**src/rtl/display_pkg.sv**
```systemverilog
// Shared types and helpers for the display scan-out engine.
package display_pkg;

    // Scan-out sequencing: serialise a row/plane, latch it, then light it.
    typedef enum logic [1:0] {
        SHIFT   = 2'd0,
        LATCH   = 2'd1,
        DISPLAY = 2'd2
    } state_t;

    // Pixel layout is {R,G,B}, each width/3 bits; blue starts at bit 0.
    function automatic int r_lsb(input int width);
        return width - width / 3;
    endfunction

    function automatic int g_lsb(input int width);
        return width / 3;
    endfunction

    // Binary-weighted on-time of bit-plane b.
    function automatic int plane_time(input int base, input int b);
        return base << b;
    endfunction

endpackage

```
**src/rtl/bcm_plane_timer.sv**
```systemverilog
// Counts the output-enable time of one bit-plane after a start pulse.
module bcm_plane_timer
    import display_pkg::*;
#(
    parameter int planes    = 8,
    parameter int base_time = 4,
    parameter int BW        = 3,
    parameter int TW        = 10
) (
    input  logic          clk,
    input  logic          rst,
    input  logic          start,
    input  logic [BW-1:0] plane,
    output logic          done
);

    logic [TW-1:0] cnt;
    logic          busy;

    // Load plane_time-1 on start; done is high in the final counted cycle.
    always_ff @(posedge clk or posedge rst) begin
        if (rst) begin
            cnt  <= '0;
            busy <= 1'b0;
        end else if (start) begin
            cnt  <= TW'(plane_time(base_time, int'(plane)) - 1);
            busy <= 1'b1;
        end else if (busy) begin
            if (cnt == '0) begin
                busy <= 1'b0;
            end else begin
                cnt <= cnt - 1'b1;
            end
        end
    end

    // Terminal count of an armed timer.
    always_comb begin
        done = busy && (cnt == '0);
    end

endmodule

```
**src/rtl/display_scanout.sv**
```systemverilog
// HUB75 scan-out: fetches pixels, shifts one bit-plane per pass, latches,
// then enables the panel for a binary-weighted time. Owns the bank select.
module display_scanout
    import display_pkg::*;
#(
    parameter int segments  = 1,
    parameter int rows      = 8,
    parameter int columns   = 32,
    parameter int width     = 24,
    parameter int base_time = 4
) (
    input  logic                        clk,
    input  logic                        rst,
    output logic [$clog2(rows)-1:0]     rrow,
    output logic [$clog2(columns)-1:0]  rcol,
    input  logic [width*segments-1:0]   rdata,
    output logic                        flip,
    input  logic                        swap_req,
    output logic                        swap_ack,
    output logic                        frame_done,
    output logic [3*segments-1:0]       panel_rgb,
    output logic                        panel_clk,
    output logic                        panel_lat,
    output logic                        panel_oe,
    output logic [$clog2(rows)-1:0]     panel_addr
);

    localparam int P      = width / 3;
    localparam int RW     = $clog2(rows);
    localparam int CW     = $clog2(columns);
    localparam int BW     = $clog2(P);
    localparam int KW     = $clog2(2 * columns + 2);
    localparam int TW     = $clog2(base_time) + P;
    localparam int R_LSB  = r_lsb(width);
    localparam int G_LSB  = g_lsb(width);
    localparam logic [KW-1:0] K_LAST = KW'(2 * columns + 1);
    localparam logic [KW-1:0] K_PIX  = KW'(2 * columns);

    state_t           state, state_nxt;
    logic [RW-1:0]    r;
    logic [BW-1:0]    b;
    logic [KW-1:0]    k;
    logic [3*segments-1:0] rgb_nxt;
    logic             tmr_done;

    bcm_plane_timer #(
        .planes    (P),
        .base_time (base_time),
        .BW        (BW),
        .TW        (TW)
    ) u_timer (
        .clk   (clk),
        .rst   (rst),
        .start (state == LATCH),
        .plane (b),
        .done  (tmr_done)
    );

    // FSM state register.
    always_ff @(posedge clk or posedge rst) begin
        if (rst) begin
            state <= SHIFT;
        end else begin
            state <= state_nxt;
        end
    end

    // FSM next state: shift a full row, latch for one cycle, display until the timer expires.
    always_comb begin
        state_nxt = state;
        case (state)
            SHIFT:   if (k == K_LAST) state_nxt = LATCH;
            LATCH:   state_nxt = DISPLAY;
            DISPLAY: if (tmr_done) state_nxt = SHIFT;
            default: state_nxt = SHIFT;
        endcase
    end

    // FSM outputs; a pixel is read at even k and clocked into the panel two cycles later.
    always_comb begin
        rrow       = r;
        rcol       = CW'(k >> 1);
        panel_clk  = (state == SHIFT) && k[0] && (k >= KW'(3));
        panel_lat  = (state == LATCH);
        panel_oe   = (state != DISPLAY);
        frame_done = (state == DISPLAY) && tmr_done &&
                     (b == BW'(P - 1)) && (r == RW'(rows - 1));
    end

    // Select bit b of each colour of each segment from the fetched pixel.
    always_comb begin
        rgb_nxt = '0;
        for (int s = 0; s < segments; s++) begin
            rgb_nxt[3*s+2] = rdata[width*s + R_LSB + int'(b)];
            rgb_nxt[3*s+1] = rdata[width*s + G_LSB + int'(b)];
            rgb_nxt[3*s]   = rdata[width*s + int'(b)];
        end
    end

    // Column phase, pixel register, panel address and row/plane counters.
    always_ff @(posedge clk or posedge rst) begin
        if (rst) begin
            k          <= '0;
            r          <= '0;
            b          <= '0;
            panel_rgb  <= '0;
            panel_addr <= '0;
        end else begin
            case (state)
                SHIFT: begin
                    k <= (k == K_LAST) ? '0 : k + 1'b1;
                    if (k[0] && (k < K_PIX)) begin
                        panel_rgb <= rgb_nxt;
                    end
                end
                LATCH: begin
                    panel_addr <= r;
                end
                DISPLAY: begin
                    if (tmr_done) begin
                        if (b == BW'(P - 1)) begin
                            b <= '0;
                            r <= (r == RW'(rows - 1)) ? '0 : r + 1'b1;
                        end else begin
                            b <= b + 1'b1;
                        end
                    end
                end
                default: k <= '0;
            endcase
        end
    end

    // Bank swap only at the frame boundary, acknowledged as flip changes.
    always_ff @(posedge clk or posedge rst) begin
        if (rst) begin
            flip     <= 1'b0;
            swap_ack <= 1'b0;
        end else begin
            swap_ack <= frame_done && swap_req;
            if (frame_done && swap_req) begin
                flip <= ~flip;
            end
        end
    end

endmodule

```
**config.mk**
```make
export PLATFORM = asap7
export DESIGN_NAME = display_scanout
export DESIGN_NICKNAME = d
export VERILOG_FILES = /design/src/rtl/display_pkg.sv /design/src/rtl/bcm_plane_timer.sv /design/src/rtl/display_scanout.sv
export SDC_FILE = /design/constraint.sdc
export NUM_CORES = 1
export LEC_CHECK = 0
export BUFFER_PORTS_ARGS = -buffer_cell BUFx4_ASAP7_75t_R
export CELL_PAD_IN_SITES_DETAIL_PLACEMENT = 0
export CELL_PAD_IN_SITES_GLOBAL_PLACEMENT = 1
export CORE_MARGIN = 3
export CORE_UTILIZATION = 45
export CORNER = WC
export DETAILED_ROUTE_END_ITERATION = 10
export PLACE_DENSITY = 0.9
export SLEW_MARGIN = 0
export SYNTH_ARGS = -nofsm -noshare
export SYNTH_HDL_FRONTEND = slang
export SYNTH_SLANG_ARGS = --single-unit
```
**constraint.sdc**
```tcl
# times in ps, capacitances in fF
create_clock -name clk -period 470 [get_ports clk]
set_clock_uncertainty 10 [all_clocks]
set_input_delay 94 -clock clk [delete_from_list [all_inputs] [get_ports clk]]
set_output_delay 94 -clock clk [all_outputs]
set_load 2 [all_outputs]
```
**asap7_excerpts/config.mk**
```make
# From asap7/config.mk (excerpt)
# A value set with ?= is a default, which the design's own settings replace.
export DONT_USE_CELLS          = *x1p*_ASAP7* *xp*_ASAP7*
export DONT_USE_CELLS          += SDF* ICG*
export MIN_ROUTING_LAYER       ?= M2
export MIN_CLK_ROUTING_LAYER   ?= M4
export MAX_ROUTING_LAYER       ?= M7
```
**asap7_excerpts/tech.lef**
```lef
# From asap7/lef/asap7_tech_1x_201209.lef (excerpt)
LAYER M2
  TYPE ROUTING ;
  DIRECTION HORIZONTAL ;
  WIDTH 0.018 ;
  PITCH 0.045 0.036 ;
END M2
LAYER M3
  TYPE ROUTING ;
  DIRECTION VERTICAL ;
  PITCH 0.036 ;
  WIDTH 0.018 ;
END M3
LAYER M4
  TYPE ROUTING ;
  DIRECTION HORIZONTAL ;
  PITCH 0.048 ;
  WIDTH 0.024 ;
END M4
LAYER M5
  TYPE ROUTING ;
  DIRECTION VERTICAL ;
  PITCH 0.048 ;
  WIDTH 0.024 ;
END M5
LAYER M6
  TYPE ROUTING ;
  DIRECTION HORIZONTAL ;
  PITCH 0.064 ;
  WIDTH 0.032 ;
END M6
LAYER M7
  TYPE ROUTING ;
  DIRECTION VERTICAL ;
  PITCH 0.064 ;
  WIDTH 0.032 ;
  TYPE ROUTING ;
  DIRECTION VERTICAL ;
END M7
# From asap7/lef/asap7sc7p5t_28_R_1x_220121a.lef (excerpt)
SITE asap7sc7p5t
  CLASS CORE ;
  SIZE 0.054 BY 0.270 ;
END asap7sc7p5t
```
**asap7_excerpts/setRC.tcl**
```tcl
# From asap7/setRC.tcl (excerpt)
# Resistance in kohm and capacitance in fF, per um of wire. Final timing uses extracted values instead.
set_layer_rc -layer M2 -resistance 4.62311E-02 -capacitance 1.84542E-01
set_layer_rc -layer M3 -resistance 3.63251E-02 -capacitance 1.53955E-01
set_layer_rc -layer M4 -resistance 2.03083E-02 -capacitance 1.89434E-01
set_layer_rc -layer M5 -resistance 1.93005E-02 -capacitance 1.71593E-01
set_layer_rc -layer M6 -resistance 1.18619E-02 -capacitance 1.76146E-01
set_layer_rc -layer M7 -resistance 1.25311E-02 -capacitance 1.47030E-01
set_wire_rc -signal -resistance 3.23151E-02 -capacitance 1.73323E-01
set_wire_rc -clock -resistance 5.13971E-02 -capacitance 1.44549E-01
```
**asap7_excerpts/cells.lib**
```liberty
/* Excerpt of the cell library that the flow read, with its values unchanged. Cells: for some kinds
   of gate, the type with the most total area after synthesis of run 1. It also covers part of the
   worst setup path after synthesis of run 1. Delay tables are given for some arcs of that path, cut
   to the rows and columns near its slews and loads. Further tables are examples, with their first
   few index points only. All files have the units and conditions of the first. Other cells,
   attributes and tables are omitted. */
/* asap7/lib/NLDM/asap7sc7p5t_AO_RVT_SS_nldm_211120.lib.gz */
library (asap7sc7p5t_AO_RVT_SS_nldm_211120) {
  delay_model : table_lookup;
  capacitive_load_unit (1,ff);
  leakage_power_unit : "1pW";
  time_unit : "1ps";
  voltage_unit : "1V";
  nom_temperature : 100;
  nom_voltage : 0.63;
  operating_conditions (PVT_0P63V_100C) {
    process : 1;
    temperature : 100;
    voltage : 0.63;
  }
  cell (AO21x1_ASAP7_75t_R) {
    area : 0.08748;
    leakage_power () {
      value : 1595.57;
    }
    pin (Y) {
      direction : output;
      function : "(A1 * A2) + (B)";
    }
    pin (A1) {
      direction : input;
      capacitance : 0.514506;
    }
    pin (A2) {
      direction : input;
      capacitance : 0.528252;
    }
    pin (B) {
      direction : input;
      capacitance : 0.529141;
    }
  }
}
/* asap7/lib/NLDM/asap7sc7p5t_INVBUF_RVT_SS_nldm_220122.lib.gz */
library (asap7sc7p5t_INVBUF_RVT_SS_nldm_211120) {
  cell (BUFx2_ASAP7_75t_R) {
    area : 0.0729;
    leakage_power () {
      value : 1885.9;
    }
    pin (Y) {
      direction : output;
      function : "A";
    }
    pin (A) {
      direction : input;
      capacitance : 0.5065;
    }
  }
}
/* asap7/lib/NLDM/asap7sc7p5t_SEQ_RVT_SS_nldm_220123.lib */
library (asap7sc7p5t_SEQ_RVT_SS_nldm_220123) {
  lu_table_template (delay_template_7x7) {
    variable_1 : input_net_transition;
    variable_2 : total_output_net_capacitance;
  }
  power_lut_template (passive_power_template_7x1) {
    variable_1 : input_transition_time;
  }
  cell (DFFASRHQNx1_ASAP7_75t_R) {
    area : 0.37908;
    leakage_power () {
      value : 4004.39;
    }
    pin (QN) {
      direction : output;
      function : "IQN";
      timing () {
        related_pin : "CLK";
        timing_sense : non_unate;
        timing_type : rising_edge;
        cell_rise (delay_template_7x7) {
          index_1 ("5, 10");
          index_2 ("2.88, 5.76");
          values ( \
            "97.0244, 119.339", \
            "98.8772, 121.191" \
          );
        }
      }
    }
    pin (CLK) {
      direction : input;
      capacitance : 0.433982;
      internal_power () {
        when : "(!D * !RESETN * !SETN * !QN)";
        rise_power (passive_power_template_7x1) {
          index_1 ("5, 10");
          values ( \
            "0.212268, 0.210696" \
          );
        }
      }
    }
    pin (D) {
      direction : input;
      capacitance : 0.527811;
    }
    pin (RESETN) {
      direction : input;
      capacitance : 0.704025;
    }
    pin (SETN) {
      direction : input;
      capacitance : 1.02641;
    }
    ff (IQN,IQNN) {
      clear : "!SETN";
      clocked_on : "CLK";
      next_state : "!D";
      preset : "!RESETN";
    }
  }
}
/* asap7/lib/NLDM/asap7sc7p5t_SIMPLE_RVT_SS_nldm_211120.lib.gz */
library (asap7sc7p5t_SIMPLE_RVT_SS_nldm_211120) {
  lu_table_template (delay_template_7x7_x1) {
    variable_1 : input_net_transition;
    variable_2 : total_output_net_capacitance;
  }
  cell (AND2x2_ASAP7_75t_R) {
    area : 0.08748;
    leakage_power () {
      value : 2258.46;
    }
    pin (Y) {
      direction : output;
      function : "(A * B)";
    }
    pin (A) {
      direction : input;
      capacitance : 0.447496;
    }
    pin (B) {
      direction : input;
      capacitance : 0.490388;
    }
  }
  cell (AND3x1_ASAP7_75t_R) {
    area : 0.08748;
    pin (Y) {
      direction : output;
      function : "(A * B * C)";
      timing () {
        related_pin : "C";
        timing_sense : positive_unate;
        timing_type : combinational;
        cell_rise (delay_template_7x7_x1) {
          index_1 ("10, 20, 40");
          index_2 ("1.44, 2.88");
          values ( \
            "41.2775, 51.5243", \
            "43.3285, 53.571", \
            "47.1267, 57.3482" \
          );
        }
      }
    }
    pin (A) {
      direction : input;
      capacitance : 0.548668;
    }
    pin (B) {
      direction : input;
      capacitance : 0.511133;
    }
    pin (C) {
      direction : input;
      capacitance : 0.510343;
    }
  }
  cell (AND3x4_ASAP7_75t_R) {
    area : 0.20412;
    pin (Y) {
      direction : output;
      function : "(A * B * C)";
      timing () {
        related_pin : "B";
        timing_sense : positive_unate;
        timing_type : combinational;
        cell_rise (delay_template_7x7_x1) {
          index_1 ("40, 80");
          index_2 ("2.88, 5.76, 11.52");
          values ( \
            "48.4498, 54.9846, 65.9232", \
            "57.2116, 63.9026, 75.0729" \
          );
        }
      }
    }
    pin (A) {
      direction : input;
      capacitance : 0.929651;
    }
    pin (B) {
      direction : input;
      capacitance : 0.88764;
    }
    pin (C) {
      direction : input;
      capacitance : 0.919501;
    }
  }
  cell (AND5x2_ASAP7_75t_R) {
    area : 0.2916;
    pin (Y) {
      direction : output;
      function : "(A * B * C * D * E)";
      timing () {
        related_pin : "D";
        timing_sense : positive_unate;
        timing_type : combinational;
        cell_rise (delay_template_7x7_x1) {
          index_1 ("40, 80");
          index_2 ("5.76, 11.52");
          values ( \
            "81.3742, 102.07", \
            "88.4085, 109.119" \
          );
        }
      }
      timing () {
        related_pin : "E";
        timing_sense : positive_unate;
        timing_type : combinational;
        cell_rise (delay_template_7x7_x1) {
          index_1 ("40, 80");
          index_2 ("5.76, 11.52, 23.04");
          values ( \
            "81.2352, 101.884, 139.911", \
            "87.4116, 108.187, 146.21" \
          );
        }
      }
    }
    pin (A) {
      direction : input;
      capacitance : 0.930814;
    }
    pin (B) {
      direction : input;
      capacitance : 0.885103;
    }
    pin (C) {
      direction : input;
      capacitance : 0.912315;
    }
    pin (D) {
      direction : input;
      capacitance : 0.881985;
    }
    pin (E) {
      direction : input;
      capacitance : 0.86807;
    }
  }
  cell (XNOR2x2_ASAP7_75t_R) {
    area : 0.16038;
    leakage_power () {
      value : 3279.96;
    }
    pin (Y) {
      direction : output;
      function : "(A * B) + (!A * !B)";
    }
    pin (A) {
      direction : input;
      capacitance : 0.902191;
    }
    pin (B) {
      direction : input;
      capacitance : 0.858791;
    }
  }
}
```
# ---- The excerpt's cells in the synthesized netlist of run 1
# cell count area_um2
set synth_cell_usage {}
lappend synth_cell_usage {DFFASRHQNx1 34 12.889}
lappend synth_cell_usage {XNOR2x2 11 1.764}
lappend synth_cell_usage {AO21x1 19 1.662}
lappend synth_cell_usage {BUFx2 20 1.458}
lappend synth_cell_usage {AND2x2 15 1.312}
lappend synth_cell_usage {AND5x2 3 0.875}
lappend synth_cell_usage {AND3x1 9 0.787}
lappend synth_cell_usage {AND3x4 1 0.204}
lappend synth_cell_usage {{other types (27)} 121 12.364}
lappend synth_cell_usage {{all cells} 233 33.315}

# ---- Cell delays on the worst setup path before layout of run 1
# OpenSTA, ideal clock, no wires.
dict set report synth_launch {
  path_type {register to output}
  launch_clk_at_ps 0.0
}
# cell arc edges input_transition_ps fanout load_cap_fF cell_delay_ps
set synth_path_arcs {}
lappend synth_path_arcs {DFFASRHQNx1 {CLK to QN} {rise to rise} 0.0 4 3.47 99.7}
lappend synth_path_arcs {AND5x2 {D to Y} {rise to rise} 70.1 7 4.21 81.1}
lappend synth_path_arcs {AND5x2 {E to Y} {rise to rise} 45.1 7 4.75 78.4}
lappend synth_path_arcs {AND3x4 {B to Y} {rise to rise} 48.7 4 2.85 50.3}
lappend synth_path_arcs {AND3x1 {C to Y} {rise to rise} 23.7 1 2.00 48.0}
dict set report synth_capture {
  t_arrival_ps 357.5
  required_ps 366.0
  setup_slack_ps 8.5
}

==> out/qor.txt, run 1 <==
Worst min path class - input pin to flop
Failing checks - setup timing
Final Hold Fails - 0
First-pass GRT wire length - 1.09 mm
Clk slew on worst S/H paths - 45 ps
CP bufs+invs - 1
CP max stage cell - DFFASRHQNx1
Worst skew pair latency - 75 ps
Unrepaired setup endpoints after global routing - yes
Area contributors post-synth - DFFASRHQNx1 (39%), XNOR2x2 (5.3%), AO21x1 (5.0%)
H-tree levels - 2
CP most frequent cell - AND5x2
Async set-reset flop share out of synthesis - 1.00
Share of cells above drive strength 1 - 0.443
YS warnings - 1
All-Layer GR Usage - 0.0397
Cell family with most CP delay - simple AND/OR/NAND/NOR gates
Initial core utilization - 0.482
Crit start category - flop
Vias - 2,414
Post-synth top area cell - DFFASRHQNx1
Dpl hpwl - 566 um
CP peak stage delay - 98 ps
# clock sinks - 34
Via density - 6.27
Reg2reg path depth - 5
Final Critical Period - 518 ps
Area growth from synthesis to layout - 26.7%
CTS tree - built
Register area share after synthesis - 0.387
Max-cap check violation count - 0
Mean Syn Cell Area - 0.143 um^2
Antenna violation net count after detailed routing - 0
Reg2reg end - panel_rgb[0]$_DFFE_PP0P_
Die X-Extent - 14.6 um
Clk root buf - BUFx2
Most used DFF post-synth - DFFASRHQNx1
Die area - 213 um^2
Worst R2R Setup Slack - 28 ps
Nets - 352
Max IR drop VDD - 0.805 mV
HP Start - swap_req
Critical Path RT - 366 ps
Final instance area - 42.2 um^2
Leak pwr - 536 nW
Total Wirelength - 706 um
Initial DRC count - 10
Max frequency - 1930 MHz
Max_slew headroom - 0.302
Core Area - 69.1 um^2
Crit Reg-Reg Startpoint - b[1]$_DFFE_PP0P_
Post-Syn Area - 33.3 um^2
Grt ovf - 0
Setup TNS - -51.1 ps
RePlAce Congestion - 0.537
Slack of the critical path - -48.3 ps
Setup CP Type - flop to primary output
Die Y - 14.6 um
Number of global-route vias before repair - 2,191
Rows - 30
Pin count of the biggest net entering global routing - 35
#FFs+latches synth - 34
Worst path cell trace - AND5x2, AND5x2, AND3x4, AND3x1, BUFx6f
DRC errors left - 0
Wire per inst - 1.83 um
# diodes - 0
Hold path endpoint - swap_ack$_DFF_PP0_
Port bufs - 46
Boundary pin count - 47
Distinct cell type count after synthesis - 35
WHS Path Cells - 2
Hold bufs inserted after CTS - 0
Worst setup EP type - primary output
PwrDens - 2000 mW/mm^2
Post-Syn Instances - 233
Placed Area - 41.1 um^2
Slew Viols, Final - 0
Fill count - 381
First drt pass iteration count - 4
CTS Buf Count - 5
Setup Viol. Count Final - 2
Outcome - finished, violations left
Max Root-Sink Buffers - 2
Crit path arrival time - 414 ps
Period utilisation layout - 1.10
Worst-Margin Slew - 223 ps
Post-synth top area share - 0.387
Critical-path maximum fanout - 2
## cells by family after synthesis
family,synth area share
AOI/OAI and AO/OA,0.217
DFF,0.387
xor gates and xnor gates,0.0630
and+or+nand+nor,0.241
buffers and inverters,0.0910
other,0.00131
## metrics by stage
| step | hold WS, ps | std cells | total power [mW] | util | setup slack [ps] |
|---|---|---|---|---|---|
| 2_1_floorplan | 73.2 | 266 | 0.0482 | - | 8.54 |
| 3_3_place_gp | 75.5 | 372 | 0.0539 | 0.595 | 27.9 |
| 3_5_place_dp | 76.8 | 372 | 0.0539 | 0.595 | 25.9 |
| 4_1_cts | 38.2 | 383 | 0.0848 | 0.608 | -51.5 |
| 5_1_grt | 33.4 | 385 | 0.0875 | 0.611 | -63.6 |
| 6_report | 39.6 | 385 | 0.0842 | 0.611 | -48.3 |
## per-layer routing
metal | track usage | vias up | wire length (um)
M7 | 0 | - | 0
M6 | 0 | 0 | 0
M5 | 0.0115 | 0 | 26
M4 | 0.0367 | 24 | 126
M3 | 0.0696 | 149 | 306
M2 | 0.0783 | 1291 | 247
M1 | - | 950 | -
## worst max-delay path by stage
stage / from / end / slack, ps / cells past startpoint
global placement: u_timer.cnt[7]$_DFFE_PP0P_ / frame_done / 28 / 5
global route: u_timer.cnt[3]$_DFFE_PP0P_ / frame_done / -64 / 5
CTS: u_timer.cnt[0]$_DFFE_PP0P_ / frame_done / -51 / 5
detailed placement: b[1]$_DFFE_PP0P_ / panel_rgb[0]$_DFFE_PP0P_ / 26 / 5
finish: u_timer.cnt[3]$_DFFE_PP0P_ / frame_done / -48 / 5
floorplan: u_timer.cnt[8]$_DFFE_PP0P_ / frame_done / 9 / 4
## placed cells by master, fill, tap and decap left out, drive strengths merged
cell type and n:
OR3 10, AOI211 3, OAI21 5, AO32 4
DFFASRHQN 34, INV 28, OAI22 1, AND4 3
AND2 15, OR2 3, BUF 82, NOR2 6
NAND3 2, XNOR2 12, AO21 19, AO211 6
TIEHI 34, OR4 6, OA21 6, OA211 8
NAND2 11, OA31 3, NOR3 1, AND3 10
AND5 8, OR5 2, AOI21 2, XOR2 1
## report_power, final
| group | switching, mW | total [mW] | internal (mW) |
|---|---|---|---|
| Sequential | 0.000232 | 0.0406 | 0.0403 |
| Combinational | 0.00471 | 0.0120 | 0.00686 |
| Clock | 0.0199 | 0.0316 | 0.0117 |
| Total | 0.0248 | 0.0842 | 0.0589 |
## worst register-to-register path, stage delays in order, from the launching register on
cell	delay (ps)
DFFASRHQNx1	97
BUFx2	62
INVx1	94
AO211x2	78
OA211x2	41
OA31x2	38
## final cells by class
cell class / instances / area (um^2) / area share
multi-input cells: 147 / 17.4 / 0.413
flip-flops and latches: 34 / 12.9 / 0.305
repair buffers: 75 / 6.87 / 0.163
well taps: 60 / 1.75 / 0.0415
tie cells: 34 / 1.49 / 0.0352
inverters: 28 / 1.28 / 0.0304
clock buffers: 7 / 0.510 / 0.0121
## registers in the layout (all words and copies together) (netlist names)
signal	cells
b	3
u_timer.cnt	10
panel_addr	3
swap_ack	1
rrow	3
k	7
u_timer.busy	1
state	2
flip	1
panel_rgb	3
## what timing repair did
item,in CTS,in global routing
endpoints found under the setup margin,3,4
pin swaps,3,1
gates resized for setup,5,1
setup buffers,4,3
## synth_stat cells (all sizes together) (3+ instances only)
cell type,instances
BUF,23
OAI21,5
OA21,6
OR4,6
OA31,3
OA211,8
NAND2,11
INV,28
AND3,10
AND2,15
AND5,8
OR3,10
AO32,4
DFFASRHQN,34
NOR2,6
AO211,6
AO21,19
AOI211,3
XNOR2,12
OR2,3
AND4,3
No activity file was read; power rests on OpenSTA's default activity.
==> run 2: changes to the inputs <==
CELL_PAD_IN_SITES_DETAIL_PLACEMENT = unset   (was 0)
CELL_PAD_IN_SITES_GLOBAL_PLACEMENT = unset   (was 1)
CORE_UTILIZATION = 57   (was 45)
==> out/qor.txt, run 2 (synthesis results as in run 1) <==
Biggest register - u_timer.cnt
Worst R2R Setup Slack - 25 ps (-3 ps)
CTS Buf Count - 5 (unchanged)
Period utilisation layout - 1.11 (+0.00884)
Worst skew pair latency - 78 ps (+2 ps)
Final Non-Filler Cells - 381 (-1.0%)
Setup CP Type - flop to primary output
H-tree levels - 2 (unchanged)
Hold bufs inserted after CTS - 0 (unchanged)
Final Critical Period - 522 ps (+4.15 ps)
CP peak stage delay - 101 ps (+3 ps)
Die Y - 13.6 um (-6.6%)
Reg2reg end - panel_rgb[1]$_DFFE_PP0P_
Biggest regs - u_timer.cnt: 10 flops, k: 7 flops
CP bufs+invs - 1 (unchanged)
Placed instance count - 364 (-2.2%)
Area growth from synthesis to layout - 27.2%
Initial DRC count - 43 (+33)
Outcome - finished, violations left
# clock sinks - 34 (unchanged)
Clk root buf - BUFx2
Pin count of the biggest net entering global routing - 35 (unchanged)
CP most frequent cell - AND5x2
Crit path arrival time - 418 ps (+4 ps)
Leak pwr - 545 nW (+1.6%)
CP max stage cell - DFFASRHQNx1
Clk slew on worst S/H paths - 46 ps (+2 ps)
Via density - 6.58 (+5.0%)
Rows - 27 (-10%)
Max frequency - 1910 MHz (-0.79%)
Crit path to - frame_done
Final Hold Fails - 0 (unchanged)
Vias - 2,508 (+3.9%)
Dpl hpwl - 579 um (+2.2%)
Failing checks - setup timing
Critical-path maximum fanout - 2 (unchanged)
CTS tree - built
Share of cells above drive strength 1 - 0.443 (about the same)
Setup Viol. Count Final - 2 (unchanged)
Crit Reg-Reg Startpoint - b[1]$_DFFE_PP0P_
PwrDens - 2290 mW/mm^2 (+15%)
Reg2reg path depth - 5 (unchanged)
Most common cell after layout, fill and taps aside - BUFx4
DRC errors left - 0 (unchanged)
Worst min path class - input pin to flop
Port bufs - 46 (unchanged)
Die X-Extent - 13.6 um (-6.6%)
# diodes - 0 (unchanged)
Max_slew headroom - 0.279 (-0.0231)
Antenna violation net count after detailed routing - 0 (unchanged)
Critical Path RT - 366 ps (about the same)
Commonest non-fill, non-tap cells in the layout - BUFx4 (45), DFFASRHQNx1 (34), TIEHIx1 (34), BUFx2 (34), INVx1 (25)
Worst path cell trace - AND5x2, AND5x2, AND3x4, AND3x1, BUFx6f
Fin Hold WS - 38.9 ps (-0.668 ps)
Core Area - 55.5 um^2 (-20%)
Crit start category - flop
Cell family with most CP delay - simple AND/OR/NAND/NOR gates
All-Layer GR Usage - 0.0494 (+0.00976)
Placed Area - 40.8 um^2 (-0.78%)
Wire per inst - 1.93 um (+5.5%)
Unrepaired setup endpoints after global routing - yes
Boundary pin count - 47 (unchanged)
Slack of the critical path - -52.5 ps (-4.15 ps)
Die area - 186 um^2 (-13%)
Final instance area - 42.4 um^2 (+0.45%)
Slew Viols, Final - 0 (unchanged)
Place WS - 16.5 ps (-9.39 ps)
Critical Path Source - u_timer.cnt[4]$_DFFE_PP0P_
Number of global-route vias before repair - 2,416 (+10%)
Initial core utilization - 0.600 (+0.118)
First-pass GRT wire length - 1.19 mm (+8.9%)
Max IR drop VDD - 0.965 mV (+20%)
RePlAce Congestion - 0.559 (+4.1%)
WP depth - 5 (unchanged)
Max-cap check violation count - 0 (unchanged)
Nets - 353 (+0.28%)
Max reg flops - 10 (unchanged)
First drt pass iteration count - 4 (unchanged)
Worst-Margin Slew - 231 ps (+7.41 ps)
Grt ovf - 0 (unchanged)
Worst setup EP type - primary output
Max Root-Sink Buffers - 2 (unchanged)
Total Wirelength - 737 um (+4.4%)
Overall Power - 0.0970 mW (+15%)
run 2: cell types whose count changed in the layout (fill, tap and decap cells not counted):
cell     delta
NAND2x2     -1
BUFx8       +1
BUFx4f      +1
BUFx10      +1
NAND2x1     +1
BUFx2       -1
run 2: cell type report:
| cell class | instances | area [um^2] |
|---|---|---|
| multi-input cells | 147 | 17.4 |
| tie cells | 34 | 1.49 |
| fillers | 281 | 13.1 |
| flip-flops and latches | 34 | 12.9 |
| clock buffers | 8 | 0.816 |
| repair buffers | 76 | 6.98 |
| well taps | 54 | 1.57 |
| inverters | 28 | 1.28 |
run 2: timing repair:
item | CTS | global route
setup buffers | 9 | 0
gates resized for setup | 5 | 1
setup endpoints to repair | 3 | 3
pin swaps | 3 | 0
run 2: stage by stage:
| stage | utilization | TNS, ps |
|---|---|---|
| after global routing | 0.764 | -89.2 |
| after floorplan | - | 0 |
| final | 0.764 | -56.8 |
| after global placement | 0.735 | 0 |
| after CTS | 0.763 | -56.6 |
| after detailed placement | 0.735 | 0 |
run 2: report_power, final:
| group | switching (mW) | total (mW) | internal [mW] |
|---|---|---|---|
| logic | 0.00481 | 0.0121 | 0.00686 |
| clock network | 0.0216 | 0.0443 | 0.0226 |
| registers | 0.000231 | 0.0406 | 0.0403 |
run 2: how the worst min path moves through the flow:
stage / from / end / slack, ps / depth (start not counted)
after floorplan: flip$_DFFE_PP0P_ / flip$_DFFE_PP0P_ / 73 / 1
after global placement: flip$_DFFE_PP0P_ / flip$_DFFE_PP0P_ / 76 / 1
after detailed placement: flip$_DFFE_PP0P_ / flip$_DFFE_PP0P_ / 77 / 1
after CTS: swap_req / swap_ack$_DFF_PP0_ / 37 / 2
after global routing: swap_req / swap_ack$_DFF_PP0_ / 33 / 2
final: swap_req / swap_ack$_DFF_PP0_ / 39 / 2
run 2: layer usage:
metal | vias to the layer above | track usage | routed length [um]
M7 | - | 0 | 0
M6 | 0 | 0 | 0
M4 | 30 | 0.0364 | 121
M3 | 177 | 0.0976 | 352
M2 | 1346 | 0.0953 | 241
M1 | 955 | - | -
M5 | 0 | 0.0119 | 23
==> run 3: changes to the inputs <==
TNS_END_PERCENT = 10   (was unset)
==> out/qor.txt, run 3 (synthesis results as in run 1) <==
All-Layer GR Usage - 0.0481 (-0.00131)
M4 Usage GRT - 0.0361 (-0.000216)
Vias - 2,452 (-2.2%)
Period utilisation layout - 1.11 (-0.00126)
Gr busiest metal - M2
Clk slew on worst S/H paths - 46 ps (about the same)
Clk root buf - BUFx2
Crit start category - flop
Max reg flops - 10 (unchanged)
Number of global-route vias before repair - 2,368 (-2.0%)
Slew Viols, Final - 0 (unchanged)
Max-cap check violation count - 0 (unchanged)
Critical-path maximum fanout - 2 (unchanged)
Area occupied by multi-input gates - 17.4 um^2 (+0.34%)
CP bufs+invs - 1 (unchanged)
First drt pass iteration count - 2 (-2)
Boundary pin count - 47 (unchanged)
M2 Track Usage GR - 0.0951 (-0.000189)
Port bufs - 46 (unchanged)
Placed instance count - 364 (unchanged)
DRC errors left - 0 (unchanged)
Final Critical Period - 522 ps (-0.591 ps)
Setup Viol. Count Final - 2 (unchanged)
Grt ovf - 0 (unchanged)
Sequential Area - 12.9 um^2 (unchanged)
Rows - 27 (unchanged)
M3 Use GR - 0.0934 (-0.00427)
Cell family with most CP delay - simple AND/OR/NAND/NOR gates
Sequential Power Share - 0.418 (about the same)
CTS tree - built
Max Root-Sink Buffers - 2 (unchanged)
Max frequency - 1920 MHz (+0.11%)
Sw power - 0.0267 mW (+0.24%)
Final Hold Fails - 0 (unchanged)
Dpl hpwl - 579 um (unchanged)
Worst setup EP type - primary output
Area growth from synthesis to layout - 26.2%
PwrDens - 2310 mW/mm^2 (+0.89%)
Max_slew headroom - 0.290 (+0.0114)
Antenna violation net count after detailed routing - 0 (unchanged)
Via density - 6.54 (-0.67%)
Crit path arrival time - 418 ps (about the same)
Outcome - finished, violations left
Die Y - 13.6 um (unchanged)
Internal power - 0.0697 mW (about the same)
Leak pwr - 537 nW (-1.3%)
Worst path cell trace - AND5x2, AND5x2, AND3x4, AND3x1, BUFx6f
Place WS - 16.5 ps (unchanged)
Commonest non-fill, non-tap cells in the layout - BUFx4 (44), DFFASRHQNx1 (34), TIEHIx1 (34)
Worst min path class - input pin to flop
Critical Path RT - 366 ps (about the same)
Initial DRC count - 36 (-16%)
Biggest register - u_timer.cnt
# clock sinks - 34 (unchanged)
CP most frequent cell - AND5x2
Core Area - 55.5 um^2 (unchanged)
Total Wirelength - 720 um (-2.3%)
Fill count - 274 (-2.5%)
Slack of the critical path - -51.9 ps (+0.591 ps)
Pin count of the biggest net entering global routing - 35 (unchanged)
Biggest regs - u_timer.cnt: 10 flops, k: 7 flops
First-pass GRT wire length - 1.16 mm (-2.2%)
Initial core utilization - 0.600 (unchanged)
Nets - 347 (-1.7%)
Worst-Margin Slew - 227 ps (-3.64 ps)
Setup CP Type - flop to primary output
Die X-Extent - 13.6 um (unchanged)
H-tree levels - 2 (unchanged)
Final Non-Filler Cells - 375 (-1.6%)
Wire per inst - 1.92 um (-0.74%)
Unrepaired setup endpoints after global routing - yes
Power share of the clock group - 0.457 (about the same)
Failing checks - setup timing
RePlAce Congestion - 0.559 (unchanged)
CTS Buf Count - 5 (unchanged)
Comb pwr share - 0.125 (about the same)
# diodes - 0 (unchanged)
Most common cell after layout, fill and taps aside - BUFx4
Share of cells above drive strength 1 - 0.436 (-0.00729)
Fin Hold WS - 38.5 ps (-0.414 ps)
CP peak stage delay - 100 ps (about the same)
Die area - 186 um^2 (unchanged)
Sw Share - 0.276 (+0.000499)
Worst skew pair latency - 78 ps (about the same)
Max IR drop VDD - 0.969 mV (+0.35%)
CP max stage cell - DFFASRHQNx1
==> run 3: power by group through the flow <==
stage	combinational [mW]	clock [mW]	sequential, mW
3_3_place_gp	0.0120	0	0.0419
4_1_cts	0.0121	0.0444	0.0406
3_5_place_dp	0.0121	0	0.0419
2_1_floorplan	0.00636	0	0.0419
6_report	0.0121	0.0443	0.0406
5_1_grt	0.0128	0.0465	0.0406
==> run 3: metrics by stage <==
step,util,cell area (um^2),TNS [ps],power [mW]
after floorplan,-,34.8,0,0.0482
after global placement,0.735,40.8,0,0.0539
after detailed placement,0.735,40.8,0,0.0540
after CTS,0.757,42.0,-76.5,0.0970
after global routing,0.757,42.0,-128,0.0999
final,0.757,42.0,-74.8,0.0970
==> run 3: final cells by class <==
type | instances | area share
Sequential cell | 34 | 0.307
Tap cell | 54 | 0.0375
Clock buffer | 8 | 0.0194
Inverter | 28 | 0.0312
Timing Repair Buffer | 70 | 0.156
Multi-Input combinational cell | 147 | 0.414
Tie cell | 34 | 0.0354
==> run 3: worst paths after layout <==
check	endpoint	depth (start not counted)	startpoint	slack, ps
setup / recovery	frame_done	5	u_timer.cnt[4]$_DFFE_PP0P_	-52
hold / removal	swap_ack$_DFF_PP0_	2	swap_req	39
setup reg to reg	panel_rgb[1]$_DFFE_PP0P_	5	b[1]$_DFFE_PP0P_	25
min in group asynchronous	k[5]$_DFFE_PP0N_	2	rst	63
hold reg to reg	flip$_DFFE_PP0P_	1	flip$_DFFE_PP0P_	75
max in group asynchronous	u_timer.cnt[0]$_DFFE_PP0P_	2	rst	328
==> run 3: metal layers <==
layer | vias up | wire (um)
M7 | - | 0
M6 | 0 | 0
M5 | 0 | 18
M4 | 27 | 117
M3 | 161 | 343
M2 | 1321 | 241
M1 | 943 | -
==> run 3: repair_timing <==
item	CTS	global route
hold buffers	0	0
pin swaps	3	1
setup buffers	3	0
resized for setup	7	2
setup endpoints to repair	3	4
